<file path="src/rtl/text_ram_arbiter.sv">
// Single-write-port arbiter for the text character RAM: round-robin keyboard/shell
// writes, plus a scroll engine that copies rows up by one and clears the last row.
module text_ram_arbiter #(
    parameter int COLS = 70,
    parameter int ROWS = 58,
    parameter int AW   = 13
) (
    input  logic          clk,
    input  logic          rst,
    input  logic          kb_req,
    input  logic [AW-1:0] kb_addr,
    input  logic [7:0]    kb_data,
    output logic          kb_gnt,
    input  logic          sh_req,
    input  logic [AW-1:0] sh_addr,
    input  logic [7:0]    sh_data,
    output logic          sh_gnt,
    input  logic          scroll_req,
    output logic          scroll_busy,
    output logic          scroll_done,
    output logic          ram_we,
    output logic [AW-1:0] ram_waddr,
    output logic [7:0]    ram_wdata,
    output logic [AW-1:0] ram_raddr,
    input  logic [7:0]    ram_rdata,
    output logic          addr_err
);
    localparam int CAP_I = COLS * ROWS;
    localparam int N_I   = COLS * (ROWS - 1);
    localparam logic [AW-1:0] CAP_A   = AW'(CAP_I);
    localparam logic [AW-1:0] LAST_A  = AW'(CAP_I - 1);
    localparam logic [AW-1:0] NLAST_A = AW'(N_I - 1);
    localparam logic [AW-1:0] COLS_A  = AW'(COLS);
    localparam logic [AW-1:0] ONE_A   = AW'(1);

    typedef enum logic [1:0] {IDLE, COPY, CLEAR, DONE} state_t;

    state_t        state_q, state_d;
    logic          we_q, we_d;
    logic [AW-1:0] waddr_q, waddr_d;
    logic [7:0]    wdata_q, wdata_d;
    logic [AW-1:0] raddr_q, raddr_d;
    logic          kb_gnt_q, kb_gnt_d;
    logic          sh_gnt_q, sh_gnt_d;
    logic          busy_q, busy_d;
    logic          done_q, done_d;
    logic          err_q, err_d;
    logic          pend_q, pend_d;
    logic          prio_sh_q, prio_sh_d;
    logic          start;
    logic          kb_ok, sh_ok, pick_sh;
    logic [AW-1:0] sel_addr;
    logic [7:0]    sel_data;

    // A requester still high right after its own grant is the same request, not a new one.
    assign kb_ok = kb_req && !kb_gnt_q;
    assign sh_ok = sh_req && !sh_gnt_q;

    always_comb begin
        state_d   = state_q;
        we_d      = 1'b0;
        waddr_d   = waddr_q;
        wdata_d   = '0;
        raddr_d   = raddr_q;
        kb_gnt_d  = 1'b0;
        sh_gnt_d  = 1'b0;
        busy_d    = busy_q;
        done_d    = 1'b0;
        err_d     = 1'b0;
        pend_d    = pend_q;
        prio_sh_d = prio_sh_q;
        start     = 1'b0;
        pick_sh   = 1'b0;
        sel_addr  = kb_addr;
        sel_data  = kb_data;
        case (state_q)
            IDLE: begin
                if (scroll_req) begin
                    start = 1'b1;
                end else if (kb_ok || sh_ok) begin
                    pick_sh = sh_ok && (!kb_ok || prio_sh_q);
                    if (pick_sh) begin
                        sel_addr  = sh_addr;
                        sel_data  = sh_data;
                        sh_gnt_d  = 1'b1;
                        prio_sh_d = 1'b0;
                    end else begin
                        kb_gnt_d  = 1'b1;
                        prio_sh_d = 1'b1;
                    end
                    err_d   = (sel_addr >= CAP_A);
                    we_d    = (sel_addr < CAP_A);
                    waddr_d = sel_addr;
                    wdata_d = sel_data;
                end
            end
            COPY: begin
                if (scroll_req) pend_d = 1'b1;
                // Read runs one cycle ahead of the write; park on the last row once done.
                if (raddr_q < LAST_A) raddr_d = raddr_q + ONE_A;
                we_d    = 1'b1;
                waddr_d = we_q ? waddr_q + ONE_A : '0;
                if (we_q && (waddr_q == NLAST_A)) state_d = CLEAR;
            end
            CLEAR: begin
                if (scroll_req) pend_d = 1'b1;
                if (waddr_q == LAST_A) begin
                    state_d = DONE;
                    busy_d  = 1'b0;
                    done_d  = 1'b1;
                end else begin
                    we_d    = 1'b1;
                    waddr_d = waddr_q + ONE_A;
                end
            end
            DONE: begin
                if (pend_q || scroll_req) begin
                    start  = 1'b1;
                    pend_d = 1'b0;
                end else begin
                    state_d = IDLE;
                end
            end
            default: state_d = IDLE;
        endcase
        if (start) begin
            state_d = COPY;
            busy_d  = 1'b1;
            raddr_d = COLS_A;
            waddr_d = '0;
            we_d    = 1'b0;
        end
    end

    always_ff @(posedge clk) begin
        if (rst) begin
            state_q   <= IDLE;
            we_q      <= 1'b0;
            waddr_q   <= '0;
            wdata_q   <= '0;
            raddr_q   <= '0;
            kb_gnt_q  <= 1'b0;
            sh_gnt_q  <= 1'b0;
            busy_q    <= 1'b0;
            done_q    <= 1'b0;
            err_q     <= 1'b0;
            pend_q    <= 1'b0;
            prio_sh_q <= 1'b1;
        end else begin
            state_q   <= state_d;
            we_q      <= we_d;
            waddr_q   <= waddr_d;
            wdata_q   <= wdata_d;
            raddr_q   <= raddr_d;
            kb_gnt_q  <= kb_gnt_d;
            sh_gnt_q  <= sh_gnt_d;
            busy_q    <= busy_d;
            done_q    <= done_d;
            err_q     <= err_d;
            pend_q    <= pend_d;
            prio_sh_q <= prio_sh_d;
        end
    end

    assign ram_we      = we_q;
    assign ram_waddr   = waddr_q;
    // During COPY the byte read last cycle is written straight through.
    assign ram_wdata   = (state_q == COPY) ? ram_rdata : wdata_q;
    assign ram_raddr   = raddr_q;
    assign kb_gnt      = kb_gnt_q;
    assign sh_gnt      = sh_gnt_q;
    assign scroll_busy = busy_q;
    assign scroll_done = done_q;
    assign addr_err    = err_q;
endmodule

</file>
<file path="config.mk">
export PLATFORM = asap7
export DESIGN_NAME = text_ram_arbiter
export DESIGN_NICKNAME = d
export VERILOG_FILES = /design/src/rtl/text_ram_arbiter.sv
export SDC_FILE = /design/constraint.sdc
export NUM_CORES = 1
export LEC_CHECK = 0
export CAP_MARGIN = 40
export CORE_ASPECT_RATIO = 1.1
export CORE_MARGIN = 1
export CORE_UTILIZATION = 45
export CORNER = TC
export DETAILED_ROUTE_END_ITERATION = 12
export DONT_BUFFER_PORTS = 1
export PLACE_DENSITY = 0.71
export SETUP_SLACK_MARGIN = 30.0
export SLEW_MARGIN = 20
export SYNTH_ARGS = -nofsm -noshare
export SYNTH_HDL_FRONTEND = slang
export SYNTH_SLANG_ARGS = --single-unit
</file>
<file path="constraint.sdc">
# times in ps, capacitances in fF
create_clock -name clk -period 242 [get_ports clk]
set_input_delay 36.3 -clock clk [delete_from_list [all_inputs] [get_ports clk]]
set_output_delay 36.3 -clock clk [all_outputs]
set_load 2 [all_outputs]
</file>
==> results of run 1 <==
## timing repair
item,CTS,global route
endpoints found under the setup margin,57,60
setup buffers,20,12
hold endpoints to repair,17,1
pin swaps,36,26
hold buffers,10,1
resized for setup,75,19
gates cloned,9,0
## state kept, by name (all words and copies together), names as in the netlist, 2 cells and up
register and flops:
ram_waddr 13, state_q 2, wdata_q 8, ram_raddr 13
## kinds of logic (layout without fill, tap and decap cells)
kind of cell              count (synthesis)  count (layout)  synth area share (%)
DFF                                      44              44                  31.9
AOI/OAI and AO/OA                       109             109                  30.0
buffers and inverters                    61             172                  8.40
xor gates and xnor gates                  4               4                  1.59
and+or+nand+nor                         123             124                  28.1
## layer usage
metal | wire [µm] | vias to the layer above
M7 | 0 | -
M6 | 0 | 0
M5 | 51 | 0
M4 | 163 | 50
M3 | 537 | 306
M2 | 351 | 1988
M1 | - | 1437
## layout make-up
| cell class | count | area share [%] |
|---|---|---|
| multi-input combinational | 237 | 46.5 |
| sequential | 44 | 22.4 |
| timing repair buffer | 121 | 21.7 |
| inverter | 43 | 3.81 |
| tap | 72 | 3.66 |
| clock buffer | 7 | 1.75 |
| clock inverter | 1 | 0.127 |
## stage by stage
stage                     util [%]  worst slack [ps]  hold slack, ps  TNS (ps)  power (mW)
after global placement        54.9             -24.2            32.9      -327       0.380
after global routing          65.8             -34.7            2.53      -964       0.589
after detailed placement      54.9             -26.2            33.0      -373       0.381
after floorplan                  -             -28.2            48.7      -301       0.355
final                         65.8             -31.9            3.81      -739       0.575
after CTS                     63.5             -27.2           0.510      -649       0.565
## Yosys cell counts, drive strengths merged (4+ instances only)
cell type	n	area share, %
OR4	9	2.4
DFFHQN	44	32
AND3	19	4.1
OR2	7	1.5
AND2	32	7.0
OA21	19	4.8
NOR2	16	3.5
OAI21	7	2.0
AO32	15	4.3
AO21	38	8.3
AOI211	6	2.6
XNOR2	4	1.6
AO22	6	2.0
OR3	19	4.1
NAND2	9	2.0
BUF	18	3.7
OR5	5	1.4
OA211	8	2.3
INV	43	4.7
## worst max-delay path, delay by kind of cell (launching register included)
| family | cells | cell delay, ps |
|---|---|---|
| AO/OA/AOI/OAI | 2 | 65 |
| flip-flops | 1 | 62 |
| AND/OR/NAND/NOR | 3 | 121 |
| buffers and inverters | 1 | 25 |
## power by group
| group | internal (mW) | leakage [nW] | switching (mW) |
|---|---|---|---|
| sequential | 0.228 | 9.82 | 0.00782 |
| combinational | 0.0994 | 51.4 | 0.0826 |
| clock | 0.0810 | 1.44 | 0.0763 |
## worst paths after layout
path,start,endpoint,slack (ps),depth (start not counted)
setup / recovery,ram_waddr[11],ram_waddr[5],-32,6
hold / removal,rst,ram_raddr[5],4,3
setup reg to reg,ram_waddr[11],ram_waddr[5],-32,6
hold reg to reg,pend_q,pend_q,61,1
==> impl_metrics.tcl, run 1 <==
set metrics [dict create \
    route.vias.total 3781 \
    end_kind "flop" \
    die_area_um2 131 \
    core_um2 87.1 \
    nFillCells 433 \
    cts_num_sinks 44 \
    first_pass_iters 3 \
    synth_flop_cell "DFFHQNx1" \
    power_leakage_nw 62.6 \
    failed_checks "setup timing" \
    cp_slowest_cell "DFFHQNx1" \
    root_buffer "BUFx2" \
    routed_wl_um 1100 \
    viasPerCell 7.20 \
    use_m2_pct 20.2 \
    ios 95 \
    required_ps 301 \
    rsz0062_at_grt "true" \
    diodes 0 \
    powerDensity_mw_per_mm2 10000 \
    clockBufferDepth 2 \
    cts-buffers-inserted 5 \
    fmax_ghz 3.65 \
    fp.dieH_um 11.9 \
    timing.final.ws_setup_ps -31.9 \
    io_buffers 0 \
    final_common_cell "BUFx3" \
    areaGrowthSynthToFinish_pct 42.4 \
    worstPathArrival_ps 332 \
    worstSetupPathType "reg -> reg" \
    grt_max_degree 15 \
    post-route-min-period_ps 274 \
    globalRoute.totalOverflow 0 \
    cts.reportedPaths.clkPinSlew_ps 44 \
    dp_cells 465 \
    synth_cell_types 31 \
    cap_violations 0 \
    drt-initial-drc-count 80 \
    seqCellArea_um2 12.8 \
    critical-path-max-stage-delay_ps 62 \
    finalHoldViolations 0 \
    fin_cells 525 \
    clk_latency_ps 58 \
    min_period_over_period_pct 113 \
    clock_skew_ps 5.71 \
    grt_pass1_wl_um 1700 \
    num_rows 36 \
    relSlewSlack_pct 81.5 \
    multi_input_area_um2 26.7 \
    min_path_type "in -> reg" \
    htree_levels 2 \
    busiest_layer "M3" \
    worstMarginPinSlew_ps 59.1 \
    peakVddDrop_mv 2.86 \
    place_congestion 0.574 \
    placed_area_um2 47.9 \
    critPathLaunchType "flop" \
    synth_warnings 1 \
    start_util_pct 46.2 \
    dp_hpwl_um 768 \
    syn_area_per_cell_um2 0.118 \
    syn-num-nets 396 \
    stdcell_area_um2 57.3 \
    netlist_area_um2 40.3 \
    status "finished with violations" \
    setup_viol 37 \
    grt_pass1_vias 3575 \
    wire_per_inst_um 2.10 \
    fin_nets 507 \
    slew_viol_final 0 \
    drc 0 \
    cts_tree "built" \
    m3_usage_pct 21.5 \
    postSynthCellCount 341 \
    cp_cell_sequence "OR4x1 > OR4x2 > BUFx3 > OA21x2 > OR3x1 > OA211x2" \
    grt_util_all_layers_pct 10.2 \
    cp_max_fo 4 \
    final_cell_mix "BUFx3, DFFHQNx1, AO21x1" \
    die_x_um 11.0 \
    postSynth.asyncResetShare_pct 0 \
    ant_nets 0 \
    ys_ff_latch 44 \
    layout-drive-gt1-share_pct 53.0 \
    use_m4_pct 4.34 \
    seq_area_frac_synth_pct 31.9 \
]
(Power assumes the default switching activity.)
==> run 2: changes to the inputs <==
--- a/config.mk
+++ b/config.mk
@@ -5,6 +5,7 @@
 export SDC_FILE = /design/constraint.sdc
 export NUM_CORES = 1
 export LEC_CHECK = 0
+export ABC_AREA = 1
 export CAP_MARGIN = 40
 export CORE_ASPECT_RATIO = 1.1
 export CORE_MARGIN = 1
==> run 2 against run 1 <==
Effect of this change: the flow still finishes with violations (setup timing); clock-buffer cell count down 1; combinational power is 18% higher; non-clock buffer count rose by 51; synthesized area increased by 8.8%; core utilization rose by 0.27 points; wire length is 0.36% higher; via count down 0.40%; power up 4.6%; sequential share of layout area fell by 2.1 points; register-to-register slack gained 4 ps; setup slack improved by 3.3 ps; cell count up 16%; largest cell class unchanged.
==> impl_metrics.tcl, run 2 <==
set metrics [dict create \
    critPathLaunchType "flop" \
    route.vias.total 3766 \
    syn-num-nets 415 \
    drt-initial-drc-count 28 \
    io_buffers 0 \
    viasPerCell 6.19 \
    grt_pass1_wl_um 1750 \
    areaGrowthSynthToFinish_pct 44.6 \
    status "finished with violations" \
    diodes 0 \
    yosys-top-cells-count "DFFHQNx1, INVx1, NAND2x1" \
    num_rows 38 \
    worstPathArrival_ps 234 \
    synth-compound-area-share_pct 28.9 \
    synth.most_common_cell "DFFHQNx1" \
    place_ws_ps -23.7 \
    postSynth.asyncResetShare_pct 0 \
    synth_warnings 1 \
    post-route-min-period_ps 271 \
    clk_latency_ps 61 \
    final_common_cell "BUFx3" \
    required_ps 206 \
    r2r_setup_slack_ps -28 \
    power_frac_seq_pct 39.4 \
    min_path_type "in -> reg" \
    die_area_um2 141 \
    postSynthCellCount 360 \
    seq_area_frac_synth_pct 29.3 \
    start_util_pct 45.7 \
    finalHoldViolations 0 \
    core_um2 95.8 \
    ios 95 \
    switchingPower_mw 0.198 \
    relSlewSlack_pct 81.6 \
    cts-buffers-inserted 5 \
    clock_skew_ps 7.58 \
    worstSetupPathType "reg -> out" \
    fin_nets 586 \
    synth_flop_cell "DFFHQNx1" \
    peakVddDrop_mv 3.77 \
    cp_slowest_cell "DFFHQNx2" \
    root_buffer "BUFx2" \
    pwr-share-comb_pct 35.7 \
    syn_area_per_cell_um2 0.122 \
    synth_simple_gate_area_share_pct 32.5 \
    min_period_over_period_pct 112 \
    htree_levels 2 \
    timing.final.ws_setup_ps -28.7 \
    failed_checks "setup timing" \
    clockBufferDepth 2 \
    synth_fa_ha_area_share_pct 0 \
    reg2regPathDepth 9 \
    slew_viol_final 0 \
    layout-drive-gt1-share_pct 50.6 \
    critical-path-max-stage-delay_ps 74 \
    end_kind "output pin" \
    crit_end "ram_wdata[3]" \
    yosys-top-cells-area "DFFHQNx1, AOI21x1, NAND2x1, OAI21x1, NAND3x1" \
    wire_per_inst_um 1.82 \
    place_congestion 0.529 \
    ant_nets 0 \
    whs_ps 3.56 \
    synth-xor-area-share_pct 1.10 \
    synth_cell_types 28 \
    grt_max_degree 16 \
    cp_max_fo 8 \
    powerDensity_mw_per_mm2 9500 \
    cap_violations 0 \
    grt_pass1_vias 3768 \
    worstMarginPinSlew_ps 59.0 \
    dp_hpwl_um 788 \
    die_x_um 11.4 \
    synth_comb_area_leader "simple AND/OR/NAND/NOR gates" \
    ys_ff_latch 44 \
    r2r_start "kb_gnt" \
    final_cell_mix "BUFx3, DFFHQNx1, BUFx2" \
    cts_num_sinks 44 \
    first_pass_iters 3 \
    fin_util_pct 66.1 \
    cts_tree "built" \
    synth_top_area_cell "DFFHQNx1" \
    pwr-share-clk_pct 24.9 \
    routed_wl_um 1110 \
    fp.dieH_um 12.3 \
    rsz0062_at_grt "true" \
    setup_tns_ps -993 \
    cts.reportedPaths.clkPinSlew_ps 51 \
    swShare_pct 32.9 \
    rr_endpoint "wdata_q[2]" \
    power_mw 0.601 \
    drc 0 \
    fmax_ghz 3.69 \
    power_leakage_nw 63.4 \
    globalRoute.totalOverflow 0 \
    synth_top_area_share_pct 29.3 \
    cp_cell_sequence "INVx3 > NOR2x2 > BUFx6f > NOR2x1 > AO21x1" \
    netlist_area_um2 43.8 \
    intPower_mw 0.403 \
    setup_viol 47 \
    worstSetupStartpoint "state_q[1]" \
    grt_util_all_layers_pct 9.53 \
]
==> run 2: worst min path at each step <==
stage / from / end / slack (ps) / cells past startpoint
after detailed placement: rst / ram_raddr[1] / 32 / 1
after global routing: sh_data[7] / wdata_q[7] / 0.8 / 3
after floorplan: sh_data[0] / wdata_q[0] / 43 / 1
after CTS: rst / ram_waddr[4] / 3 / 4
after global placement: rst / ram_raddr[1] / 32 / 1
final: sh_data[3] / wdata_q[3] / 4 / 3
==> run 2: metrics by stage <==
| stage | cell area (µm²) | instances |
|---|---|---|
| finish | 63.3 | 608 |
| floorplan | 44.7 | 360 |
| CTS | 61.4 | 593 |
| global route | 63.3 | 608 |
| global placement | 55.0 | 527 |
| detailed placement | 55.0 | 527 |
==> run 2: cells by family (layout without fill, tap and decap cells) <==
family                 after synthesis  after routing
buffers and inverters               63            233
AO/OA/AOI/OAI                      114            114
AND/OR/NAND/NOR                    136            138
XOR/XNOR                             3              3
flip-flops                          44             44
==> run 2: timing repair <==
action | 4_1_cts | 5_1_grt
setup buffers | 18 | 13
gates cloned | 4 | 0
setup endpoints to repair | 56 | 65
hold buffers | 36 | 2
gates resized for setup | 25 | 17
hold endpoints to repair | 16 | 2
pin swaps | 12 | 16
==> run 2: critical path: cells and delay by family, from the launching register on <==
kind	cells	cell delay [ps]
buf+inv	2	44
compound gates	1	24
flops	1	74
simple gates	2	31
==> run 2: routing by layer <==
layer | part of all wire (%) | wire, µm | track usage, % | vias up
M1 | - | - | - | 1532
M2 | 34 | 382 | 18.9 | 1975
M3 | 52 | 574 | 21.2 | 211
M4 | 9.7 | 108 | 3.48 | 48
M5 | 3.9 | 43 | 2.43 | 0
M6 | 0 | 0 | 0 | 0
M7 | 0 | 0 | 0 | -
==> run 2: cell type report <==
cell class	count	area, µm²
inverter	53	2.90
clock buffer	6	0.802
sequential	44	12.8
fill	437	32.5
timing repair buffer	172	15.7
multi-input combinational	255	28.6
tap	76	2.22
clock inverter	2	0.190
==> run 2: power by group through the flow <==
stage | registers [mW] | logic (mW) | clock network [mW]
floorplan | 0.249 | 0.119 | 0
global placement | 0.247 | 0.172 | 0
detailed placement | 0.247 | 0.174 | 0
CTS | 0.237 | 0.203 | 0.150
global route | 0.238 | 0.223 | 0.156
finish | 0.237 | 0.215 | 0.150
